<file path="config.mk">
export PLATFORM = ihp-sg13g2
export DESIGN_NAME = traffic_light_controller_param
export DESIGN_NICKNAME = d
export VERILOG_FILES = /design/src/rtl/traffic_light_controller_param.sv
export SDC_FILE = /design/constraint.sdc
export NUM_CORES = 1
export LEC_CHECK = 0
export ABC_AREA = 1
export BUFFER_PORTS_ARGS = -buffer_cell sg13g2_buf_2
export CORE_MARGIN = 22
export CORE_UTILIZATION = 45
export DETAILED_ROUTE_END_ITERATION = 16
export PLACE_DENSITY = 0.68
export SYNTH_ARGS = -nofsm -noshare
export SYNTH_HDL_FRONTEND = slang
export SYNTH_SLANG_ARGS = --single-unit
</file>
<file path="constraint.sdc">
create_clock -name clk -period 2.2 [get_ports clk]
set_input_delay 0.55 -clock clk [delete_from_list [all_inputs] [get_ports clk]]
set_output_delay 0.55 -clock clk [all_outputs]
set_load 0.02 [all_outputs]
</file>
<file path="src/rtl/traffic_light_controller_param.sv">
// Parameterised N-way traffic light controller with a free-running one-second
// tick, per-phase BCD countdown and emergency pre-emption.
module traffic_light_controller_param #(
  parameter int unsigned N_DIR    = 4,
  parameter int unsigned TICK_DIV = 50000000,
  parameter int unsigned GREEN_T  = 25,
  parameter int unsigned YELLOW_T = 5,
  parameter int unsigned CLEAR_T  = 2,
  localparam int unsigned DW      = (N_DIR > 2) ? $clog2(N_DIR) : 1
) (
  input  logic               clk,
  input  logic               reset,
  input  logic [N_DIR-1:0]   req,
  input  logic               emerg,
  input  logic [DW-1:0]      emerg_dir,
  output logic [3*N_DIR-1:0] lights,
  output logic [DW-1:0]      active_dir,
  output logic [1:0]         phase,
  output logic [3:0]         cnt_tens,
  output logic [3:0]         cnt_ones,
  output logic               tick
);

  localparam int unsigned CW    = $clog2(TICK_DIV);
  localparam int unsigned CNT_W = 7;

  localparam logic [CNT_W-1:0]   GREEN_CNT  = CNT_W'(GREEN_T);
  localparam logic [CNT_W-1:0]   YELLOW_CNT = CNT_W'(YELLOW_T);
  localparam logic [CNT_W-1:0]   CLEAR_CNT  = CNT_W'(CLEAR_T);
  localparam logic [3*N_DIR-1:0] ALL_RED    = {N_DIR{3'b100}};

  typedef enum logic [1:0] {
    PH_GREEN  = 2'b00,
    PH_YELLOW = 2'b01,
    PH_CLEAR  = 2'b10,
    PH_EMERG  = 2'b11
  } phase_e;

  phase_e             state_q, state_d;
  logic [DW-1:0]      dir_d;
  logic [CNT_W-1:0]   count_q, count_d;
  logic [CW-1:0]      tick_cnt;
  logic [DW-1:0]      edir_eff;
  logic [DW-1:0]      next_dir;
  logic               found;
  logic [3*N_DIR-1:0] lights_d;
  logic [3:0]         tens_d, ones_d;

  assign phase = state_q;

  // Out-of-range emergency directions fold to direction 0
  assign edir_eff = (32'(emerg_dir) < N_DIR) ? emerg_dir : '0;

  // Free-running tick divider; tick is high while the divider sits at TICK_DIV-1
  always_ff @(posedge clk or negedge reset) begin
    if (!reset) begin
      tick_cnt <= '0;
      tick     <= 1'b0;
    end else begin
      if (tick_cnt == CW'(TICK_DIV - 1)) tick_cnt <= '0;
      else                               tick_cnt <= tick_cnt + CW'(1);
      tick <= (tick_cnt == CW'(TICK_DIV - 2));
    end
  end

  // Circular search for the next requesting direction after active_dir
  always_comb begin
    next_dir = DW'((32'(active_dir) + 32'd1) % N_DIR);
    found    = 1'b0;
    for (int unsigned k = 1; k <= N_DIR; k++) begin
      int unsigned idx;
      idx = (32'(active_dir) + k) % N_DIR;
      if (!found && ((req >> idx) & N_DIR'(1)) != '0) begin
        next_dir = DW'(idx);
        found    = 1'b1;
      end
    end
  end

  // Phase sequencing, countdown and emergency pre-emption
  always_comb begin
    state_d = state_q;
    dir_d   = active_dir;
    count_d = count_q;
    case (state_q)
      PH_GREEN: begin
        if (emerg) begin
          if (edir_eff == active_dir) begin
            state_d = PH_EMERG;
            count_d = '0;
          end else begin
            state_d = PH_YELLOW;
            count_d = YELLOW_CNT;
          end
        end else if (tick) begin
          if (count_q > CNT_W'(1)) begin
            count_d = count_q - CNT_W'(1);
          end else begin
            state_d = PH_YELLOW;
            count_d = YELLOW_CNT;
          end
        end
      end
      PH_YELLOW: begin
        if (tick) begin
          if (count_q > CNT_W'(1)) begin
            count_d = count_q - CNT_W'(1);
          end else begin
            state_d = PH_CLEAR;
            count_d = CLEAR_CNT;
          end
        end
      end
      PH_CLEAR: begin
        if (tick) begin
          if (count_q > CNT_W'(1)) begin
            count_d = count_q - CNT_W'(1);
          end else if (emerg) begin
            state_d = PH_EMERG;
            dir_d   = edir_eff;
            count_d = '0;
          end else begin
            state_d = PH_GREEN;
            dir_d   = next_dir;
            count_d = GREEN_CNT;
          end
        end
      end
      PH_EMERG: begin
        if (!emerg) begin
          state_d = PH_YELLOW;
          count_d = YELLOW_CNT;
        end
      end
      default: begin
        state_d = PH_CLEAR;
        count_d = CLEAR_CNT;
      end
    endcase
  end

  // BCD digits of the upcoming countdown value
  assign tens_d = 4'(count_d / CNT_W'(10));
  assign ones_d = 4'(count_d % CNT_W'(10));

  // Per-direction lamp pattern for the upcoming phase
  for (genvar d = 0; d < N_DIR; d++) begin : g_lamp
    assign lights_d[3*d +: 3] = (state_d == PH_CLEAR || dir_d != DW'(d)) ? 3'b100 :
                                (state_d == PH_YELLOW)                    ? 3'b010 :
                                                                            3'b001;
  end

  // State register together with its registered outputs
  always_ff @(posedge clk or negedge reset) begin
    if (!reset) begin
      state_q    <= PH_CLEAR;
      active_dir <= DW'(N_DIR - 1);
      count_q    <= CLEAR_CNT;
      cnt_tens   <= 4'(CLEAR_T / 10);
      cnt_ones   <= 4'(CLEAR_T % 10);
      lights     <= ALL_RED;
    end else begin
      state_q    <= state_d;
      active_dir <= dir_d;
      count_q    <= count_d;
      cnt_tens   <= tens_d;
      cnt_ones   <= ones_d;
      lights     <= lights_d;
    end
  end

endmodule

</file>
Word-level counts from Yosys, hierarchy flattened
Index checks and enable logic that the tools add are counted.
{"block": "totals", "register_bits": 58, "in_bits": 9, "word_cells": 82}
{"block": "op_classes", "addsub": 6, "div": 2, "magnitude_cmp": 1, "n_eq_ne": 11, "n_shift": 4, "mux": 38, "reduce_logical": 12}
{"operator": "$mux 7", "count": 8}
{"operator": "$eq 26x26->1 const B", "count": 2}
{"operator": "$mux 2", "count": 18}
{"operator": "$pmux 7 s4", "count": 1}
{"operator": "$add 26x1->26 const B", "count": 1}
{"operator": "$mux 26", "count": 1}
{"operator": "$shr 4x2->1", "count": 4}
{"operator": "$mux 3", "count": 5}
{"operator": "$pmux 2 s4", "count": 1}
{"operator": "$div 7x4->7 const B", "count": 1}
{"operator": "$gt 7x1->1 const B", "count": 1}
{"operator": "$mod 7x4->7 const B", "count": 1}
{"operator": "$sub 7x1->7 const B", "count": 1}
{"operator": "$eq 2x2->1 const B", "count": 3}
{"operator": "$mux 5", "count": 1}
{"operator": "$add 2x1->2 const B", "count": 2}
{"operator": "$add 2x2->2 const B", "count": 2}
{"operator": "$eq 2x1->1 const B", "count": 2}
{"operator": "$logic_or 1x1->1", "count": 4}
{"operator": "$ne 2x2->1 const B", "count": 2}
{"operator": "$logic_and 1x1->1", "count": 3}
{"operator": "$logic_not 1->1", "count": 3}
{"operator": "$mux 1", "count": 3}
{"operator": "$eq 2x2->1", "count": 1}
{"operator": "3 further kinds", "count": 3}

Depth between registers and ports, before layout
Gate-level depths: netlist of run 1.
{"block": "logic_depth", "ltp_word": 19, "ltp_mapped": 27, "depth_no_buf": 27}

Least setup slack after synthesis of run 1
OpenSTA, ideal clock, no wires.
{"block": "synth_path", "path_type": "input -> register", "from": "input port emerg", "to": "register cnt_ones[2]", "setup_ns": 0.117, "arrival_ns": 1.961, "required_ns": 2.083, "path_slack_ns": 0.123, "path_stages": 25, "path_cell_list": "inv_1 > nand2_1 > nand2_1 > inv_1 > nor2_2 > nand2_1 > nand2_1 > nand2_1 > inv_2 > nor2_1 > nor2_1 > nand2_1 > nand2_2 > nand2_2 > nand2_1 > nand2_1 > nand2_1 > nand2_2 > nand2_2 > nand3_1 > nand2_1 > nand2_2 > nand2_1 > nand2_1 > nand2_1"}
{"block": "synth_between", "elab_chain_cells": 5, "elab_cells_between_ends": 7, "classes_between": "1 x div; 6 x mux"}
{"item": "start: declaration", "line_no": "14", "source": "input logic emerg,"}
{"item": "$mux 5", "line_no": "118", "source": "end else if (emerg) begin"}
{"item": "$mux 7", "line_no": "116", "source": "if (count_q > CNT_W'(1)) begin"}
{"item": "$mux 7", "line_no": "115", "source": "if (tick) begin"}
{"item": "$pmux 7 s4 (*)", "line_no": "85", "source": "case (state_q)"}
{"item": "net count_d[4]", "line_no": "41", "source": "logic [CNT_W-1:0] count_q, count_d;"}
{"item": "$mod 7x4->7 (*)", "line_no": "144", "source": "assign ones_d = 4'(count_d % CNT_W'(10));"}
{"item": "net ones_d[2]", "line_no": "47", "source": "logic [3:0] tens_d, ones_d;"}
{"item": "end signal: assignment", "line_no": "160", "source": "cnt_ones <= 4'(CLEAR_T % 10);"}
{"item": "end signal: assignment", "line_no": "167", "source": "cnt_ones <= ones_d;"}
{"item": "end: declaration", "line_no": "20", "source": "output logic [3:0] cnt_ones,"}
The timed path passes the listed nets; every way through them passes the cells marked *.

Worst setup path after layout of run 1
{"block": "layout_path", "from": "register tick_cnt[3]", "to": "register tick_cnt[23]"}
{"block": "layout_between", "elab_chain_cells": 2, "elab_cells_between_ends": 3, "classes_between": "1 x add/sub; 1 x eq/ne; 1 x mux"}
{"item": "start: declaration", "line_no": "42", "source": "logic [CW-1:0] tick_cnt;"}
{"item": "start signal: assignment", "line_no": "61", "source": "else tick_cnt <= tick_cnt + CW'(1);"}
{"item": "$add 26x1->26 or $eq 26x26->1 (tied branches)", "line_no": "61, 60"}
{"item": "$mux 26 (*)", "line_no": "60", "source": "if (tick_cnt == CW'(TICK_DIV - 1)) tick_cnt <= '0;"}
Mark *: on every way between the ends. The rest lies on a longest branch, timed or not.

==> flow_summary.json, run 1 <==
{
  "initial_core_util_pct": 46.5,
  "ir_drop_v": 0.00331,
  "max_stage_delay_ps": 190,
  "drcViolationCount": 0,
  "area_delta_synth_final_pct": 21.1,
  "hold_viol_final": 0,
  "yosysWarnings": 1,
  "cts_buffer_depth": 2,
  "cp_max_fo": 3,
  "p_leak_uw": 0.340,
  "numPortBuffers": 33,
  "yosysMostFrequentCell": "inv_1",
  "crit_path_start_kind": "flip-flop",
  "dpl.hpwl_mm": 6.68,
  "setup_viol": 0,
  "num_rows": 28,
  "worstSetupPathType": "reg2reg",
  "grt_max_degree": 17,
  "tapCellCount": 0,
  "worst_pin_slew_ps": 254,
  "ys_ff_latch": 57,
  "ys_seq_area_share_pct": 52.1,
  "die_w_um": 153,
  "avgSynthCellArea_um2": 14.6,
  "cts_root_buf": "buf_4",
  "drive_above_1_share_pct": 19.7,
  "grt_pass1_vias": 2531,
  "holdCritPathClass": "reg2reg",
  "fin_area_um2": 6490,
  "grt_pass1_wl_mm": 14.4,
  "metal3_length_mm": 3.97,
  "cp_common_cell": "nor2_2",
  "tritoncts": "done",
  "synthFlopType": "dfrbpq_1",
  "dpl-instance-area_um2": 5840,
  "totalWireLength_mm": 8.82,
  "p_total_uw": 2320,
  "finalCriticalPeriod_ps": 2030,
  "clk_latency_ps": 330,
  "core_area_um2": 11500,
  "wl_per_cell_um": 18.9,
  "vias_per_cell": 5.44,
  "multi_input_area_um2": 2240,
  "register_area_um2": 2800,
  "drt_pass1_iterations": 4,
  "rrSetupSlack_ps": 170,
  "antenna_left": 0,
  "synth_cells": 366,
  "layout_setup_ws_ps": 165,
  "cts_buffers": 17,
  "antenna_found_initial": 0,
  "cts.htree.levels": 4,
  "status": "complete, but fails checks",
  "synth_nets": 375,
  "synthesis.area_um2": 5360,
  "num-fill-cells": 693,
  "slowest_stage": "dfrbpq_2",
  "ys_types": 24,
  "wl_metal2_mm": 4.72,
  "synthTopCellsByCount": "inv_1, nand2_1, dfrbpq_1, nor2_1, nand3_1",
  "cp-end-kind": "flip-flop",
  "maxCapViolCount": 0,
  "wl_metal4_um": 137,
  "synth.area.top_cells": "dfrbpq_1, nand2_1, inv_1",
  "crit_chain": "nand4_1, nor3_2, inv_2, nor2_2, inv_2, nor2_2, nand2_2, nor3_2, nand2_2, nor2_2, nand2_2, nor2_2, and3_1, nand3_1, nor3_2, and2_1, nor2_2, a21oi_2",
  "cp_top_family": "simple AND/OR/NAND/NOR gates",
  "path_clk_slew_ps": 30,
  "max_freq_mhz": 491,
  "pwr_density_cell_nw_per_um2": 357,
  "violations": "fanout limit",
  "synth_top_area_cell": "dfrbpq_1",
  "clock-sinks": 57,
  "final.setup_skew_ps": 3.01,
  "grt_use_total_pct": 5.38,
  "max-slew-margin-rel_pct": 89.9,
  "drt_iter0_markers": 143,
  "synth_top_area_share_pct": 52.1,
  "grt_overflow": 0,
  "critPathBufInv": 2,
  "die_h_um": 153,
  "antenna_cells": 0,
  "fin_crit_sh_pct": 92.5,
  "finalNetCount": 472,
  "ios": 34,
  "drv_fanout": 1,
  "routed-via-count": 2545,
  "slew_violations": 0,
  "gp_congestion": 0.506,
  "die_area_um2": 23500,
  "cp.arrival_ps": 2240,
  "dp_slack_ps": -57.9,
  "cp.required_ps": 2410
}
==> worst register-to-register path, stage delays in order, from the launching register on <==
cell	delay, ps
dfrbpq_2	190
nand4_1	190
nor3_2	150
inv_2	60
nor2_2	70
inv_2	40
nor2_2	70
nand2_2	80
nor3_2	130
nand2_2	80
nor2_2	90
nand2_2	70
nor2_2	70
and3_1	130
nand3_1	130
nor3_2	140
and2_1	140
nor2_2	40
a21oi_2	60
==> registers in the layout (all words and copies together), names as in the netlist <==
signal	count
tick	1
tick_cnt	26
phase	2
lights	12
cnt_tens	4
count_q	7
cnt_ones	3
active_dir	2
==> power breakdown <==
group | total [uW] | switching (uW) | internal, uW
Combinational | 75.2 | 47.5 | 27.7
Sequential | 1380 | 2.96 | 1380
Clock | 862 | 306 | 556
Total | 2320 | 357 | 1960
==> metal layers <==
layer   GRT usage, %  part of all wire, %
Metal5             0                    0
Metal4        0.0783                  1.6
Metal3          8.68                   45
Metal2          13.3                   53
==> worst paths after layout <==
check	start	end	depth (start not counted)
setup reg to reg	tick_cnt[3]	tick_cnt[23]	18
setup / recovery	tick_cnt[3]	tick_cnt[23]	18
min in group asynchronous	reset	count_q[5]	1
hold reg to reg	tick_cnt[0]	tick_cnt[0]	1
hold / removal	tick_cnt[0]	tick_cnt[0]	1
max in group asynchronous	reset	tick_cnt[12]	3
==> cell type report <==
cell class	count	area share (%)
sequential	57	43.2
multi-input combinational	241	34.6
timing repair buffer	81	10.0
clock buffer	17	6.04
inverter	65	5.59
clock inverter	7	0.587
==> stage by stage <==
stage / utilization [%] / setup TNS (ps) / std cells / hold slack [ps]
finish: 56.3 / 0 / 468 / 279
global route: 56.3 / -62.7 / 468 / 289
CTS: 54.4 / 0 / 448 / 281
detailed placement: 50.7 / -88.8 / 424 / 270
global placement: 50.7 / 0 / 424 / 268
floorplan: - / 0 / 366 / 257
==> cell usage in the layout (no fill, tap or decap), types with 11 or more instances in the layout <==
cell	Yosys	layout
inv_1	63	67
nand2_1	60	54
dfrbpq_1	57	52
buf_1	3	47
nor2_1	43	35
buf_2	0	34
nand3_1	20	20
o21ai_1	16	16
nor3_1	16	16
buf_8	0	16
nor2_2	7	15
a21oi_1	15	14
nand2_2	6	12
xnor2_1	11	11
==> logic make-up (layout without fill, tap and decap cells) <==
family | after synthesis | count (layout) | synth area share (%)
AND/OR/NAND/NOR | 185 | 185 | 29.3
AO/OA/AOI/OAI | 40 | 40 | 7.17
flip-flops | 57 | 57 | 52.1
buffers and inverters | 68 | 170 | 7.08
XOR/XNOR | 16 | 16 | 4.33
==> repair_timing <==
action                                  CTS  global route
hold endpoints to repair                  0             0
resized for setup                         0            23
setup buffers                             0            20
endpoints found under the setup margin    0             6
hold buffers                              0             0
Note: power is estimated with default switching activity, not from simulation.
==> run 2, diff against run 1 <==
--- a/config.mk
+++ b/config.mk
@@ -7,6 +7,7 @@
 export LEC_CHECK = 0
 export ABC_AREA = 1
 export BUFFER_PORTS_ARGS = -buffer_cell sg13g2_buf_2
+export CORE_ASPECT_RATIO = 0.8
 export CORE_MARGIN = 22
 export CORE_UTILIZATION = 45
 export DETAILED_ROUTE_END_ITERATION = 16
==> run 2 against run 1 <==
  * Cell count fell by 2.4%
  * Global-route usage fell by 0.18 points
  * Routed wire length fell by 1.0%
  * The flow still finishes with violations (fanout limit)
  * Worst hold slack improved by 2.4 ps
==> flow_summary.json, run 2 (synthesized netlist as in run 1, its figures left out) <==
{
  "r2r-start": "tick_cnt[4]",
  "final_common_cell": "inv_1",
  "fin_area_um2": 6400,
  "grt_overflow": 0,
  "slew_violations": 0,
  "clk_latency_ps": 320,
  "dpl-instance-area_um2": 5830,
  "top_register": "tick_cnt",
  "cts_buffer_depth": 2,
  "final.setup_skew_ps": 4.21,
  "dpl.hpwl_mm": 6.75,
  "max_freq_mhz": 483,
  "violations": "fanout limit",
  "pwr_density_cell_nw_per_um2": 359,
  "num-fill-cells": 659,
  "cp_top_family": "simple AND/OR/NAND/NOR gates",
  "maxCapViolCount": 0,
  "register_area_um2": 2800,
  "max-slew-margin-rel_pct": 89.9,
  "dp_slack_ps": -135,
  "hold_viol_final": 0,
  "path_clk_slew_ps": 30,
  "antenna_left": 0,
  "die_w_um": 166,
  "cts.htree.levels": 4,
  "wl_per_cell_um": 19.1,
  "crit_chain": "nand4_1, nor3_2, inv_2, nor2_2, inv_2, nor2_2, nand2_2, nor3_2, nand2_2, nor2_2, nand2_2, nor2_2, and3_1, nand3_1, nor3_2, and2_1, nor2_1, a21oi_1",
  "die_area_um2": 23500,
  "antenna_found_initial": 0,
  "grt_max_degree": 17,
  "max_stage_delay_ps": 200,
  "finalNetCount": 461,
  "rrSetupSlack_ps": 130,
  "drcViolationCount": 0,
  "critPathBufInv": 2,
  "ios": 34,
  "cp-end-kind": "flip-flop",
  "tritoncts": "done",
  "multi_input_area_um2": 2240,
  "numPortBuffers": 33,
  "crit_path_start_kind": "flip-flop",
  "drt_pass1_iterations": 4,
  "p_leak_uw": 0.349,
  "reg2reg_to": "tick_cnt[23]",
  "layout_setup_ws_ps": 129,
  "status": "complete, but fails checks",
  "holdWs_ps": 282,
  "cp.arrival_ps": 2260,
  "layout_common_cells": "inv_1, dfrbpq_1, nand2_1",
  "top_regs": "tick_cnt (26), lights (12), count_q (7)",
  "core_area_um2": 11500,
  "area_delta_synth_final_pct": 19.5,
  "tapCellCount": 0,
  "vias_per_cell": 5.60,
  "cp_common_cell": "nor2_2",
  "dp_cells": 422,
  "fin_crit_sh_pct": 94.1,
  "drt_iter0_markers": 161,
  "grt_pass1_wl_mm": 14.2,
  "drv_fanout": 1,
  "min_path_cells": 2,
  "cts_buffers": 17,
  "hold_end": "tick_cnt[5]",
  "initial_core_util_pct": 46.5,
  "finalSetupTns_ps": 0,
  "cts_root_buf": "buf_4",
  "slowest_stage": "dfrbpq_1",
  "largest_reg_flops": 26,
  "cp_max_fo": 4,
  "cp.required_ps": 2390,
  "finalCriticalPeriod_ps": 2070,
  "totalWireLength_mm": 8.73,
  "ir_drop_v": 0.00473,
  "worst_pin_slew_ps": 253,
  "grt_use_total_pct": 5.21,
  "clock-sinks": 57,
  "worstSetupPathType": "reg2reg",
  "gp_congestion": 0.510,
  "antenna_cells": 0,
  "routed-via-count": 2557,
  "stdcell_count": 457,
  "setup_viol": 0,
  "r2r_cells": 18,
  "num_rows": 25,
  "hp-start": "tick_cnt[5]",
  "holdCritPathClass": "reg2reg",
  "drive_above_1_share_pct": 19.7,
  "grt_pass1_vias": 2532,
  "die_h_um": 142
}
## run 2: worst max-delay path by stage
stage	depth (start not counted)	start	slack (ps)	to
2_1_floorplan	25	emerg	120	cnt_ones[2]
3_3_place_gp	25	emerg	30	cnt_ones[2]
3_5_place_dp	25	emerg	-130	cnt_ones[2]
4_1_cts	23	count_q[3]	70	cnt_ones[2]
5_1_grt	24	count_q[3]	-20	cnt_ones[2]
6_report	18	tick_cnt[4]	130	tick_cnt[23]
## run 2: layout make-up
cell class / instances / share of cell area [%]
sequential: 57 / 43.7
multi-input combinational: 241 / 35.0
timing repair buffer: 70 / 8.95
clock buffer: 17 / 6.12
inverter: 65 / 5.67
clock inverter: 7 / 0.595
## run 2: routing by layer
layer | vias up | routed length [um] | track usage [%]
Metal4 | 0 | 165 | 0.0593
Metal5 | - | 0 | 0
Metal3 | 47 | 3980 | 8.70
Metal2 | 1123 | 4590 | 12.6
Metal1 | 1387 | - | -
## run 2: per-stage QoR
step / total power [uW] / util [%]
2_1_floorplan: 1430 / -
3_3_place_gp: 1460 / 50.6
3_5_place_dp: 1460 / 50.6
4_1_cts: 2320 / 54.3
5_1_grt: 2370 / 55.6
6_report: 2300 / 55.6
## run 2: repair_timing
item	4_1_cts	5_1_grt
gates resized for setup	0	19
endpoints found under the setup margin	0	12
setup buffers	0	11
hold buffers	0	0
## run 2: power by group
group	internal (uW)	switching [uW]	total [uW]
Sequential	1380	3.37	1380
Combinational	26.5	47.0	73.5
Clock	555	292	847
Total	1960	342	2300
## run 2: worst reg2reg max path, stage by stage, from the launching register on
cell	delay, ps
dfrbpq_1	200
nand4_1	170
nor3_2	150
inv_2	70
nor2_2	90
inv_2	50
nor2_2	70
nand2_2	70
nor3_2	140
nand2_2	90
nor2_2	90
nand2_2	60
nor2_2	80
and3_1	130
nand3_1	110
nor3_2	150
and2_1	120
nor2_1	40
a21oi_1	60
==> run 3, diff against run 2 <==
--- a/config.mk
+++ b/config.mk
@@ -10,6 +10,7 @@
 export CORE_ASPECT_RATIO = 0.8
 export CORE_MARGIN = 22
 export CORE_UTILIZATION = 45
+export CTS_BUF_LIST = sg13g2_buf_8 sg13g2_buf_16
 export DETAILED_ROUTE_END_ITERATION = 16
 export PLACE_DENSITY = 0.68
 export SYNTH_ARGS = -nofsm -noshare
==> run 3 against run 2 <==
  * The flow still finishes with violations (fanout limit)
  * Worst setup slack got worse by 6.4 ps
  * Combinational power rose by 2%
  * Clock skew rose by 3.9 ps
  * Critical path depth did not move
  * Cell count rose by 0.44%
  * Critical path type unchanged
  * First-iteration DRC count rose by 9.3%
  * Via count barely moved
  * Fmax fell by 0.31%
  * Non-clock buffer count rose by 2
==> flow_summary.json, run 3 (synthesized netlist as in run 1, its figures left out) <==
{
  "crit_path_start_kind": "flip-flop",
  "wl_metal2_mm": 4.59,
  "ir_drop_v": 0.00810,
  "cp-end-kind": "flip-flop",
  "grt_pass1_wl_mm": 14.3,
  "die_h_um": 142,
  "holdWs_ps": 281,
  "finalNetCount": 463,
  "initial_core_util_pct": 46.5,
  "slew_violations": 0,
  "grt_max_degree": 17,
  "drive_above_1_share_pct": 19.8,
  "setup_viol": 0,
  "worst_pin_slew_ps": 248,
  "top_register": "tick_cnt",
  "clk_latency_ps": 290,
  "cp.arrival_ps": 2230,
  "num-fill-cells": 622,
  "clock-sinks": 57,
  "gp_congestion": 0.510,
  "maxCapViolCount": 0,
  "p_leak_uw": 0.341,
  "numPortBuffers": 33,
  "layout_setup_ws_ps": 123,
  "dp_slack_ps": -135,
  "worstSetupPathType": "reg2reg",
  "grt_pass1_vias": 2536,
  "wl_per_cell_um": 19.1,
  "highest_layer": "Metal4",
  "cp.required_ps": 2360,
  "cts_root_buf": "buf_8",
  "hold_viol_final": 0,
  "status": "complete, but fails checks",
  "finalCriticalPeriod_ps": 2080,
  "num_rows": 25,
  "metal3_length_mm": 3.96,
  "antenna_left": 0,
  "pwr_density_cell_nw_per_um2": 433,
  "drcViolationCount": 0,
  "antenna_found_initial": 0,
  "cts_buffers": 17,
  "routed-via-count": 2556,
  "die_w_um": 166,
  "tritoncts": "done",
  "core_area_um2": 11500,
  "final_common_cell": "inv_1",
  "drt_pass1_iterations": 4,
  "grt_overflow": 0,
  "wl_metal4_um": 218,
  "final_util_pct": 58.8,
  "top_regs": "tick_cnt (26), lights (12), count_q (7)",
  "stdcell_count": 459,
  "vias_per_cell": 5.57,
  "violations": "fanout limit",
  "drt_iter0_markers": 176,
  "max-slew-margin-rel_pct": 90.1,
  "totalWireLength_mm": 8.77,
  "cts.htree.levels": 4,
  "final.setup_skew_ps": 8.10,
  "grt_use_total_pct": 5.22,
  "cts_buffer_depth": 2,
  "die_area_um2": 23500,
  "max_freq_mhz": 481,
  "dpl.hpwl_mm": 6.75,
  "holdCritPathClass": "reg2reg",
  "cp_max_fo": 4,
  "rsz0062_at_grt": "yes",
  "dpl-instance-area_um2": 5830,
  "largest_reg_flops": 26,
  "area_delta_synth_final_pct": 26.3,
  "fin_area_um2": 6770,
  "path_clk_slew_ps": 30,
  "antenna_cells": 0,
  "fin_crit_sh_pct": 94.4,
  "ios": 34,
  "layout_common_cells": "inv_1, nand2_1, dfrbpq_1",
  "drv_fanout": 1,
  "tapCellCount": 0,
  "dp_cells": 422
}
==> run 3: cell types whose count changed in the layout (fill, tap and decap cells not counted), sizes merged <==
cell  previous run  this run
buf             87        89
==> run 3: layer usage <==
| layer | GRT usage, % | vias to the layer above |
|---|---|---|
| Metal1 | - | 1390 |
| Metal4 | 0.0198 | 0 |
| Metal2 | 12.7 | 1110 |
| Metal3 | 8.73 | 56 |
| Metal5 | 0 | - |
==> run 3: layout make-up <==
type / instances / area, um^2 / share of cell area, %
clock buffers: 17 / 749 / 11.1
inverters: 65 / 363 / 5.36
repair buffers: 72 / 590 / 8.71
clock inverters: 7 / 38.1 / 0.563
flip-flops and latches: 57 / 2800 / 41.4
multi-input cells: 241 / 2230 / 32.9
==> run 3: critical path, cell delays in order, from the launching register on <==
cell and delay, ps:
dfrbpq_1 200, nand4_1 170, nor3_2 140, inv_2 70
nor2_2 80, inv_2 50, nor2_2 70, nand2_2 70
nor3_2 150, nand2_2 100, nor2_2 90, nand2_2 60
nor2_2 70, and3_1 130, nand3_1 110, nor3_2 140
and2_1 120, nor2_1 30, a21oi_1 70
==> run 3: power breakdown <==
| part | internal (uW) | switching (uW) |
|---|---|---|
| Sequential | 1380 | 3.27 |
| Combinational | 27.7 | 47.6 |
| Clock | 1090 | 376 |
| Total | 2500 | 427 |
==> run 3: path summary, 6_finish.rpt <==
path | start | to | slack [ps] | depth (start not counted)
setup / recovery | tick_cnt[4] | tick_cnt[23] | 120 | 18
hold / removal | tick_cnt[3] | tick_cnt[3] | 280 | 1
setup reg to reg | tick_cnt[4] | tick_cnt[23] | 120 | 18
hold reg to reg | tick_cnt[3] | tick_cnt[3] | 280 | 1
max in group asynchronous | reset | count_q[0] | 1170 | 4
min in group asynchronous | reset | tick_cnt[14] | 510 | 1
==> run 3: what timing repair did <==
item / CTS / global route
gates resized for setup: 0 / 20
setup buffers: 0 / 13
setup endpoints to repair: 0 / 13
hold buffers: 0 / 0
==> run 3: per-stage QoR <==
stage          setup TNS [ps]  power (uW)
2_1_floorplan               0        1430
3_3_place_gp                0        1460
3_5_place_dp             -316        1460
4_1_cts                     0        2950
5_1_grt                 -55.3        3000
6_report                    0        2930
